File: config.mk
export PLATFORM = ihp-sg13g2
export DESIGN_NAME = rv32i_lsu_flat
export DESIGN_NICKNAME = d
export VERILOG_FILES = /design/src/rtl/rv32i_lsu_if.sv /design/src/rtl/rv32i_lsu.sv /design/src/flat_wrapper.sv
export SDC_FILE = /design/constraint.sdc
export NUM_CORES = 1
export LEC_CHECK = 0
export ABC_AREA = 1
export BUFFER_PORTS_ARGS = -buffer_cell sg13g2_buf_2
export CORE_MARGIN = 20
export CORE_UTILIZATION = 45
export DETAILED_ROUTE_END_ITERATION = 10
export PLACE_DENSITY = 0.8
export SLEW_MARGIN = 30
export SYNTH_ARGS = -nofsm -noshare
export SYNTH_HDL_FRONTEND = slang
export SYNTH_SLANG_ARGS = --single-unit
export TNS_END_PERCENT = 10
File: constraint.sdc
create_clock -name clk -period 1.3 [get_ports clk]
set_input_delay 0.065 -clock clk [delete_from_list [all_inputs] [get_ports clk]]
set_output_delay 0.065 -clock clk [all_outputs]
set_load 0.05 [all_outputs]
File: src/rtl/rv32i_lsu_if.sv
// Bundles the LSU request, memory-bus and writeback-response signals.
// The master modport is the LSU's view; slave is the pipeline/memory side.
interface rv32i_lsu_if #(
  parameter int XLEN = 32
);
  logic            req_valid;
  logic            req_ready;
  logic [XLEN-1:0] req_addr;
  logic [XLEN-1:0] req_wdata;
  logic            req_we;
  logic [1:0]      req_size;
  logic            req_unsigned;
  logic [4:0]      req_rd;

  logic            mem_req;
  logic            mem_gnt;
  logic [XLEN-1:0] mem_addr;
  logic            mem_we;
  logic [3:0]      mem_be;
  logic [XLEN-1:0] mem_wdata;
  logic            mem_rvalid;
  logic [XLEN-1:0] mem_rdata;
  logic            mem_err;

  logic            rsp_valid;
  logic            rsp_ready;
  logic [XLEN-1:0] rsp_rdata;
  logic [4:0]      rsp_rd;
  logic            rsp_we;
  logic            rsp_misaligned;
  logic            rsp_err;

  modport master (
    input  req_valid, req_addr, req_wdata, req_we, req_size, req_unsigned, req_rd,
    output req_ready,
    output mem_req, mem_addr, mem_we, mem_be, mem_wdata,
    input  mem_gnt, mem_rvalid, mem_rdata, mem_err,
    output rsp_valid, rsp_rdata, rsp_rd, rsp_we, rsp_misaligned, rsp_err,
    input  rsp_ready
  );

  modport slave (
    output req_valid, req_addr, req_wdata, req_we, req_size, req_unsigned, req_rd,
    input  req_ready,
    input  mem_req, mem_addr, mem_we, mem_be, mem_wdata,
    output mem_gnt, mem_rvalid, mem_rdata, mem_err,
    input  rsp_valid, rsp_rdata, rsp_rd, rsp_we, rsp_misaligned, rsp_err,
    output rsp_ready
  );
endinterface

File: src/rtl/rv32i_lsu.sv
// RV32I load/store unit: one outstanding access, byte-lane steering on stores,
// lane extraction and sign/zero extension on loads, misalignment detection.
module rv32i_lsu #(
  parameter int XLEN = 32
) (
  input  logic         clk,
  input  logic         rst_n,
  rv32i_lsu_if.master  bus
);
  typedef enum logic [1:0] {S_IDLE, S_REQ, S_WAIT, S_RESP} state_e;

  state_e          state_q;
  logic [XLEN-1:0] addr_q;
  logic [1:0]      size_q;
  logic            unsigned_q;
  logic            we_q;
  logic [4:0]      rd_q;

  logic            mem_req_q;
  logic            mem_we_q;
  logic [3:0]      mem_be_q;
  logic [XLEN-1:0] mem_wdata_q;

  logic            rsp_valid_q;
  logic            rsp_misaligned_q;
  logic            rsp_err_q;
  logic [XLEN-1:0] rsp_rdata_q;

  logic            accept;
  logic            acc_misaligned;
  logic [3:0]      acc_be;
  logic [XLEN-1:0] acc_wdata;

  function automatic logic [XLEN-1:0] load_ext(input logic [XLEN-1:0] data,
                                               input logic [1:0]      off,
                                               input logic [1:0]      size,
                                               input logic            uns);
    logic [XLEN-1:0] sh;
    sh = data >> {off, 3'b000};
    case (size)
      2'b00:   load_ext = {{(XLEN-8){~uns & sh[7]}}, sh[7:0]};
      2'b01:   load_ext = {{(XLEN-16){~uns & sh[15]}}, sh[15:0]};
      default: load_ext = data;
    endcase
  endfunction

  assign accept = bus.req_valid & (state_q == S_IDLE);

  // Decode the incoming request so lane steering is ready to register on accept.
  always_comb begin
    acc_misaligned = 1'b0;
    acc_be         = 4'b1111;
    acc_wdata      = bus.req_wdata;
    case (bus.req_size)
      2'b00: begin
        acc_be    = 4'b0001 << bus.req_addr[1:0];
        acc_wdata = {(XLEN/8){bus.req_wdata[7:0]}};
      end
      2'b01: begin
        acc_misaligned = bus.req_addr[0];
        acc_be         = 4'b0011 << bus.req_addr[1:0];
        acc_wdata      = {(XLEN/16){bus.req_wdata[15:0]}};
      end
      2'b10:   acc_misaligned = (bus.req_addr[1:0] != 2'b00);
      default: acc_misaligned = 1'b1;
    endcase
  end

  always_ff @(posedge clk or negedge rst_n) begin
    if (!rst_n) begin
      state_q          <= S_IDLE;
      addr_q           <= '0;
      size_q           <= '0;
      unsigned_q       <= 1'b0;
      we_q             <= 1'b0;
      rd_q             <= '0;
      mem_req_q        <= 1'b0;
      mem_we_q         <= 1'b0;
      mem_be_q         <= '0;
      mem_wdata_q      <= '0;
      rsp_valid_q      <= 1'b0;
      rsp_misaligned_q <= 1'b0;
      rsp_err_q        <= 1'b0;
      rsp_rdata_q      <= '0;
    end else begin
      case (state_q)
        S_IDLE: begin
          if (accept) begin
            addr_q           <= bus.req_addr;
            size_q           <= bus.req_size;
            unsigned_q       <= bus.req_unsigned;
            we_q             <= bus.req_we;
            rd_q             <= bus.req_rd;
            rsp_rdata_q      <= '0;
            rsp_err_q        <= 1'b0;
            rsp_misaligned_q <= acc_misaligned;
            if (acc_misaligned) begin
              // Faulting access never touches the bus.
              state_q     <= S_RESP;
              rsp_valid_q <= 1'b1;
              mem_we_q    <= 1'b0;
              mem_be_q    <= '0;
            end else begin
              state_q     <= S_REQ;
              mem_req_q   <= 1'b1;
              mem_we_q    <= bus.req_we;
              mem_be_q    <= acc_be;
              mem_wdata_q <= acc_wdata;
            end
          end
        end
        S_REQ: begin
          if (bus.mem_gnt) begin
            mem_req_q <= 1'b0;
            state_q   <= S_WAIT;
          end
        end
        S_WAIT: begin
          if (bus.mem_rvalid) begin
            state_q     <= S_RESP;
            rsp_valid_q <= 1'b1;
            rsp_err_q   <= bus.mem_err;
            rsp_rdata_q <= (bus.mem_err | we_q) ? '0
                         : load_ext(bus.mem_rdata, addr_q[1:0], size_q, unsigned_q);
          end
        end
        S_RESP: begin
          if (bus.rsp_ready) begin
            rsp_valid_q <= 1'b0;
            state_q     <= S_IDLE;
          end
        end
        default: state_q <= S_IDLE;
      endcase
    end
  end

  assign bus.req_ready      = (state_q == S_IDLE);
  assign bus.mem_req        = mem_req_q;
  assign bus.mem_addr       = {addr_q[XLEN-1:2], 2'b00};
  assign bus.mem_we         = mem_we_q;
  assign bus.mem_be         = mem_be_q;
  assign bus.mem_wdata      = mem_wdata_q;
  assign bus.rsp_valid      = rsp_valid_q;
  assign bus.rsp_rdata      = rsp_rdata_q;
  assign bus.rsp_rd         = rd_q;
  assign bus.rsp_we         = we_q;
  assign bus.rsp_misaligned = rsp_misaligned_q;
  assign bus.rsp_err        = rsp_err_q;

endmodule
File: src/flat_wrapper.sv
// flat-port wrapper written by rule: the top's interface ports become plain ports
module rv32i_lsu_flat 
#(
  parameter int XLEN = 32
)
  (clk, rst_n, bus_req_valid, bus_req_addr, bus_req_wdata, bus_req_we, bus_req_size, bus_req_unsigned, bus_req_rd, bus_req_ready, bus_mem_req, bus_mem_addr, bus_mem_we, bus_mem_be, bus_mem_wdata, bus_mem_gnt, bus_mem_rvalid, bus_mem_rdata, bus_mem_err, bus_rsp_valid, bus_rsp_rdata, bus_rsp_rd, bus_rsp_we, bus_rsp_misaligned, bus_rsp_err, bus_rsp_ready);
  rv32i_lsu_if #(.XLEN(XLEN)) bus_i ();
  input  logic clk;
  input  logic rst_n;
  input wire logic [$bits(bus_i.req_valid)-1:0] bus_req_valid;
  input wire logic [$bits(bus_i.req_addr)-1:0] bus_req_addr;
  input wire logic [$bits(bus_i.req_wdata)-1:0] bus_req_wdata;
  input wire logic [$bits(bus_i.req_we)-1:0] bus_req_we;
  input wire logic [$bits(bus_i.req_size)-1:0] bus_req_size;
  input wire logic [$bits(bus_i.req_unsigned)-1:0] bus_req_unsigned;
  input wire logic [$bits(bus_i.req_rd)-1:0] bus_req_rd;
  output wire logic [$bits(bus_i.req_ready)-1:0] bus_req_ready;
  output wire logic [$bits(bus_i.mem_req)-1:0] bus_mem_req;
  output wire logic [$bits(bus_i.mem_addr)-1:0] bus_mem_addr;
  output wire logic [$bits(bus_i.mem_we)-1:0] bus_mem_we;
  output wire logic [$bits(bus_i.mem_be)-1:0] bus_mem_be;
  output wire logic [$bits(bus_i.mem_wdata)-1:0] bus_mem_wdata;
  input wire logic [$bits(bus_i.mem_gnt)-1:0] bus_mem_gnt;
  input wire logic [$bits(bus_i.mem_rvalid)-1:0] bus_mem_rvalid;
  input wire logic [$bits(bus_i.mem_rdata)-1:0] bus_mem_rdata;
  input wire logic [$bits(bus_i.mem_err)-1:0] bus_mem_err;
  output wire logic [$bits(bus_i.rsp_valid)-1:0] bus_rsp_valid;
  output wire logic [$bits(bus_i.rsp_rdata)-1:0] bus_rsp_rdata;
  output wire logic [$bits(bus_i.rsp_rd)-1:0] bus_rsp_rd;
  output wire logic [$bits(bus_i.rsp_we)-1:0] bus_rsp_we;
  output wire logic [$bits(bus_i.rsp_misaligned)-1:0] bus_rsp_misaligned;
  output wire logic [$bits(bus_i.rsp_err)-1:0] bus_rsp_err;
  input wire logic [$bits(bus_i.rsp_ready)-1:0] bus_rsp_ready;
  assign bus_i.req_valid = bus_req_valid;
  assign bus_i.req_addr = bus_req_addr;
  assign bus_i.req_wdata = bus_req_wdata;
  assign bus_i.req_we = bus_req_we;
  assign bus_i.req_size = bus_req_size;
  assign bus_i.req_unsigned = bus_req_unsigned;
  assign bus_i.req_rd = bus_req_rd;
  assign bus_req_ready = bus_i.req_ready;
  assign bus_mem_req = bus_i.mem_req;
  assign bus_mem_addr = bus_i.mem_addr;
  assign bus_mem_we = bus_i.mem_we;
  assign bus_mem_be = bus_i.mem_be;
  assign bus_mem_wdata = bus_i.mem_wdata;
  assign bus_i.mem_gnt = bus_mem_gnt;
  assign bus_i.mem_rvalid = bus_mem_rvalid;
  assign bus_i.mem_rdata = bus_mem_rdata;
  assign bus_i.mem_err = bus_mem_err;
  assign bus_rsp_valid = bus_i.rsp_valid;
  assign bus_rsp_rdata = bus_i.rsp_rdata;
  assign bus_rsp_rd = bus_i.rsp_rd;
  assign bus_rsp_we = bus_i.rsp_we;
  assign bus_rsp_misaligned = bus_i.rsp_misaligned;
  assign bus_rsp_err = bus_i.rsp_err;
  assign bus_i.rsp_ready = bus_rsp_ready;
  rv32i_lsu #(.XLEN(XLEN)) u_core (.clk(clk), .rst_n(rst_n), .bus(bus_i));
endmodule
==> flow_summary.toml, run 1 <==
[status]
outcome = "complete, but fails checks"
violations = "fanout limit"

[clock_tree]
cts_tree = "built"
cts_made_buffers = 49
cts_sinks = 116
clk_latency_ns = 0.36
clk_pin_slew_worst_paths_ns = 0.02
root_buffer = "buf_8"
cts.htree.levels = 5
postCtsSetupBuffers = 0
cts_max_path_buffers = 3

[final_layout]
syn_to_final_growth_pct = 48.3
diodes = 0
utilization = 0.693
final_cell_mix = "235 x buf_2, 153 x nand2_1, 116 x dfrbpq_1"
drive_above_1_share = 0.290
fin_nets = 1132
fin_cells = 1030
fill_cells = 1014
final_common_cell = "buf_2"

[sta]
period_share = 0.993
relSlewSlack = 0.898
drv_slew = 0
hold_viol = 0
fmax_mhz = 775
timing.hold.ws_ns = 0.0163
fin_skew_ns = 0.00546
rsz0062_at_grt = "yes"
worst_slew_pin_slew_ns = 0.256
fin_crit_ns = 1.29
setup_viol = 0
drv_fanout = 1

[power]
ir_worst_vdd_v = 0.0243
p_total_w = 0.0187
p_leak_nw = 578
powerDensity_nw_per_um2 = 1210

[grt]
grtUsageTotal = 0.107
gr-total-overflow = 0
antenna_found_initial = 0
grt_max_degree = 17
grt_pass1_wl_mm = 44.1
grt_pass1_vias = 5991

[worst_setup_path]
cp_max_fo = 8
cp_top_family = "buffers and inverters"
cp-end-kind = "register"
rrSetupSlack_ns = 0.10
path_buf_inv = 4
r2r-end = "u_core.bus.mem_wdata[27]$_DFFE_PN0P_"
slowest_delay_ns = 0.41
path_class = "input pin to register"
start_kind = "input pin"
r2r_start = "u_core.state_q[0]$_DFFE_PN0P_"
required_ns = 1.53
cpMostUsedCell = "dlygate4sd3_1"
r2r_cells = 8
critical-path-slowest-cell = "dlygate4sd3_1"
arrival_ns = 1.52
crit_chain = "dlygate4sd3_1, buf_2, buf_1, nor2_2, a221oi_1, dlygate4sd3_1, a21oi_1"

[detailed_routing]
drc = 0
first_pass_iters = 4
wl_mm = 30.1
vias = 5872
antenna_left = 0
viasPerCell = 5.70
routedWlPerCell_um = 29.2
drt_iter0_drc = 449

[placed_design]
place_hpwl_mm = 20.8
io_buffers = 221
globalplace.congestion = 0.611
dpl.cell_count = 883

[die]
die-area_um2 = 37100
io_pins = 224
die_h_um = 193
initial_core_util = 0.467
fp.dieW_um = 193
core_area_um2 = 22400
n_tap_cell = 0
rows = 39

[yosys]
ys_ff_latch = 116
netlist_top_cells_area = "dfrbpq_1 54%, nand2_1 11%, mux2_1 7.6%"
yosysTopAreaCellShare = 0.542
yosysTopAreaCell = "dfrbpq_1"
yosysUniqueCellTypes = 25
syn_inst = 646
yosysWarnings = 1
syn_area_um2 = 10500
avgSynthCellArea_um2 = 16.2
ys_seq_area_frac = 0.542

[hold_path]
hold_path_depth = 5
min_to = "u_core.bus.rsp_rdata[29]$_DFFE_PN0P_"
hp-class = "input pin to register"
hold_start = "bus_mem_rdata[29]"

[flow_run]
cap_violations = 0
==> layer usage <==
| layer | vias up | global-route usage | wire, µm |
|---|---|---|---|
| Metal4 | 2 | 0.00570 | 1230 |
| Metal1 | 2946 | - | - |
| Metal3 | 189 | 0.164 | 13000 |
| Metal5 | - | 0 | 15 |
| Metal2 | 2735 | 0.272 | 15900 |
==> flip-flops by register name, summed over array words and instances (netlist names) <==
register,cells
u_core.addr_q,32
u_core.bus.mem_wdata,32
u_core.bus.rsp_rdata,32
u_core.bus.rsp_rd,5
u_core.bus.mem_be,4
u_core.size_q,2
u_core.state_q,2
u_core.bus.mem_req,1
u_core.bus.mem_we,1
u_core.bus.rsp_err,1
u_core.bus.rsp_misaligned,1
u_core.bus.rsp_valid,1
u_core.bus.rsp_we,1
u_core.unsigned_q,1
==> kinds of logic after synthesis <==
| group | synth area share |
|---|---|
| and+or+nand+nor | 0.185 |
| buffers and inverters | 0.0819 |
| AOI/OAI and AO/OA | 0.113 |
| DFF | 0.542 |
| xor gates and xnor gates | 0.00138 |
| other | 0.000692 |
| muxes | 0.0761 |
==> through the flow <==
step	setup slack [ns]	cell area (µm²)	TNS [ns]
floorplan	0.0884	10500	0
global placement	0.149	12600	0
detailed placement	0.0992	12600	0
CTS	0.0172	15500	0
global route	-0.0230	15600	-0.0230
finish	0.00961	15600	0
==> cell type report <==
cell class	instances	area [µm²]	area share
Timing Repair Buffer	390	4080	0.262
Clock inverter	12	65.3	0.00420
Clock buffer	49	1500	0.0967
Sequential cell	116	5680	0.365
Multi-Input combinational cell	415	3940	0.254
Inverter	46	263	0.0169
Tie cell	2	14.5	0.000933
==> worst max path at each step <==
| stage | start | to | slack [ns] | depth (start not counted) |
|---|---|---|---|---|
| after floorplan | u_core.state_q[1]$_DFFE_PN0P_ | u_core.bus.mem_wdata[17]$_DFFE_PN0P_ | 0.09 | 7 |
| after global placement | u_core.state_q[0]$_DFFE_PN0P_ | u_core.bus.mem_wdata[5]$_DFFE_PN0P_ | 0.15 | 8 |
| after detailed placement | u_core.state_q[0]$_DFFE_PN0P_ | u_core.bus.mem_wdata[27]$_DFFE_PN0P_ | 0.1 | 8 |
| after CTS | bus_req_size[1] | u_core.bus.mem_wdata[24]$_DFFE_PN0P_ | 0.02 | 7 |
| after global routing | bus_req_size[1] | u_core.bus.mem_wdata[24]$_DFFE_PN0P_ | -0.02 | 7 |
| final | bus_req_size[1] | u_core.bus.mem_wdata[24]$_DFFE_PN0P_ | 0.01 | 7 |
==> power by group <==
| group | internal (W) | total (W) | switching (W) |
|---|---|---|---|
| Clock | 0.00366 | 0.00510 | 0.00144 |
| Combinational | 0.00207 | 0.00623 | 0.00416 |
| Sequential | 0.00684 | 0.00742 | 0.000572 |
==> worst reg2reg max path, stage by stage, from the launching register on <==
cell and delay, ns:
dfrbpq_1 0.21, nor2_2 0.12, nand2_2 0.09, nor2_1 0.11, buf_8 0.11, buf_1 0.12, buf_2 0.16, nor2_1 0.07
a21oi_1 0.09
==> cells in the mapped netlist (all sizes together) <==
master	count
o21ai	50
buf	68
nand2b	12
xnor2	1
dfrbpq	116
tielo	1
a21o	16
inv	46
a21oi	37
nor2	50
nand2	154
nand3	31
a22oi	7
mux2	44
nor2b	3
a221oi	8
nor3	2
==> what timing repair did <==
| item | CTS | global route |
|---|---|---|
| setup endpoints to repair | 0 | 11 |
| endpoints found under the hold margin | 89 | 0 |
| resized for setup | 0 | 5 |
| hold buffers | 86 | 0 |
Power figures use the tool's default switching activity.
==> inputs of run 2 (changes only) <==
--- a/config.mk
+++ b/config.mk
@@ -7,10 +7,10 @@
 export LEC_CHECK = 0
 export ABC_AREA = 1
 export BUFFER_PORTS_ARGS = -buffer_cell sg13g2_buf_2
-export CORE_MARGIN = 20
-export CORE_UTILIZATION = 45
+export CORE_MARGIN = 24
+export CORE_UTILIZATION = 25
 export DETAILED_ROUTE_END_ITERATION = 10
-export PLACE_DENSITY = 0.8
+export PLACE_DENSITY = 0.52
 export SLEW_MARGIN = 30
 export SYNTH_ARGS = -nofsm -noshare
 export SYNTH_HDL_FRONTEND = slang
==> flow_summary.toml, run 2 (synthesized netlist as in run 1, its figures left out) <==
[final_layout]
drive_above_1_share = 0.300
seqCellArea_um2 = 5690
design_area_um2 = 16000
final_common_cell = "buf_2"
fin_nets = 1158
diodes = 0
fill_cells = 2592
multi_input_area_um2 = 3950
final_cell_mix = "242 x buf_2, 152 x nand2_1, 113 x dfrbpq_1"
syn_to_final_growth_pct = 52.5

[sta]
rsz0062_at_grt = "yes"
fmax_mhz = 826
fin_tns_setup_ns = 0
fin_skew_ns = 0.0212
timing.hold.ws_ns = 0.0165
setup_viol = 0
drv_slew = 0
hold_viol = 0
fin_crit_ns = 1.21
period_share = 0.932
relSlewSlack = 0.821
worst_slew_pin_slew_ns = 0.449
worst_slack_ns = 0.0890
drv_fanout = 1

[hold_path]
hold_start = "bus_mem_rdata[18]"
min_to = "u_core.bus.rsp_rdata[18]$_DFFE_PN0P_"
hp-class = "input pin to register"
hold_path_depth = 5

[worst_setup_path]
required_ns = 1.55
rrSetupSlack_ns = 0.09
cp_top_family = "simple AND/OR/NAND/NOR gates"
crit_chain = "inv_2, nor2_2, nand2b_1, nand3_1, nor3_2, buf_8, buf_1, buf_2, nand3_1, o21ai_1"
r2r_cells = 10
arrival_ns = 1.46
path_buf_inv = 4
cpMostUsedCell = "nand3_1"
cp-end-kind = "register"
r2r-end = "u_core.bus.rsp_rdata[0]$_DFFE_PN0P_"
start_kind = "register"
slowest_delay_ns = 0.21
critical-path-slowest-cell = "dfrbpq_2"
r2r_start = "u_core.state_q[1]$_DFFE_PN0P_"
cp_max_fo = 8
path_class = "register to register"
worstSetupPathDepth = 10

[grt]
grt_pass1_vias = 6002
gr-total-overflow = 0
grt_pass1_wl_mm = 45.9
grt_max_degree = 17
grtUsageTotal = 0.0649
antenna_found_initial = 0

[detailed_routing]
drt_iter0_drc = 259
first_pass_iters = 4
routedWlPerCell_um = 30.4
drc = 0
wl_mm = 32.1
viasPerCell = 5.27
antenna_left = 0
vias = 5568

[clock_tree]
cts_sinks = 116
cts_made_buffers = 49
cts.htree.levels = 5
cts_tree = "built"
clk_latency_ns = 0.38
clk_pin_slew_worst_paths_ns = 0.03
cts_max_path_buffers = 3
root_buffer = "buf_8"

[power]
p_leak_nw = 1690
pwr-share-comb = 0.336
swShare = 0.328
ir_worst_vdd_v = 0.0163
power_frac_seq = 0.391
powerDensity_nw_per_um2 = 1180
switching_power_w = 0.00621
internal-power_w = 0.0127
p_clk_frac = 0.273

[die]
rows = 53
die_h_um = 253
n_tap_cell = 0
core_area_um2 = 41000
io_pins = 224
initial_core_util = 0.256
fp.dieW_um = 253
die-area_um2 = 63900

[flow_run]
cap_violations = 0

[placed_design]
pre_cts_slack_ns = -0.000131
place_hpwl_mm = 25.1
globalplace.congestion = 0.567
io_buffers = 221
dpl-instance-area_um2 = 12600

[status]
outcome = "complete, but fails checks"
violations = "fanout limit"
-- run 2: layout make-up --
| cell class | count | share of cell area |
|---|---|---|
| tie cells | 2 | 0.000908 |
| repair buffers | 416 | 0.282 |
| clock buffers | 49 | 0.0941 |
| multi-input cells | 415 | 0.247 |
| flip-flops and latches | 116 | 0.356 |
| inverters | 46 | 0.0166 |
| clock inverters | 12 | 0.00409 |
-- run 2: layer usage --
| metal | wire length [µm] | vias up | GRT usage |
|---|---|---|---|
| Metal5 | 3 | - | 0 |
| Metal4 | 324 | 2 | 0 |
| Metal2 | 16600 | 2519 | 0.151 |
| Metal3 | 15200 | 58 | 0.112 |
| Metal1 | - | 2989 | - |
-- run 2: worst min-delay path, cell delays in order --
cell	delay (ns)
buf_2	0.08
nand2_1	0.04
nand3_1	0.08
nand2_1	0.05
nand2_1	0.04
-- run 2: per-stage QoR --
stage / utilization / std cells / power, W
6_report: 0.390 / 1056 / 0.0189
5_1_grt: 0.390 / 1056 / 0.0198
4_1_cts: 0.381 / 1034 / 0.0190
3_5_place_dp: 0.307 / 885 / 0.0136
3_3_place_gp: 0.307 / 885 / 0.0135
2_1_floorplan: - / 647 / 0.0116
-- run 2: power by group through the flow --
| stage | sequential [W] | clock (W) | combinational [W] |
|---|---|---|---|
| 3_5_place_dp | 0.00741 | 0 | 0.00616 |
| 2_1_floorplan | 0.00868 | 0 | 0.00296 |
| 5_1_grt | 0.00754 | 0.00547 | 0.00682 |
| 3_3_place_gp | 0.00742 | 0 | 0.00612 |
| 6_report | 0.00740 | 0.00516 | 0.00637 |
| 4_1_cts | 0.00740 | 0.00523 | 0.00632 |
-- run 2: worst max path at each step --
stage	start	to	slack (ns)
3_3_place_gp	u_core.state_q[1]$_DFFE_PN0P_	u_core.bus.rsp_rdata[20]$_DFFE_PN0P_	0.04
5_1_grt	u_core.state_q[1]$_DFFE_PN0P_	u_core.bus.rsp_rdata[1]$_DFFE_PN0P_	-0.005
2_1_floorplan	u_core.state_q[1]$_DFFE_PN0P_	u_core.bus.mem_wdata[17]$_DFFE_PN0P_	0.09
3_5_place_dp	u_core.state_q[1]$_DFFE_PN0P_	u_core.bus.rsp_rdata[20]$_DFFE_PN0P_	-0.0001
6_report	u_core.state_q[1]$_DFFE_PN0P_	u_core.bus.rsp_rdata[0]$_DFFE_PN0P_	0.09
4_1_cts	u_core.state_q[1]$_DFFE_PN0P_	u_core.bus.rsp_rdata[5]$_DFFE_PN0P_	0.02
-- run 2: repair_timing --
action,in CTS,in global routing
setup buffers,0,7
gates resized for setup,1,22
cloned,0,0
setup endpoints to repair,8,31
endpoints found under the hold margin,88,16
hold buffers,88,15
pin swaps,0,2
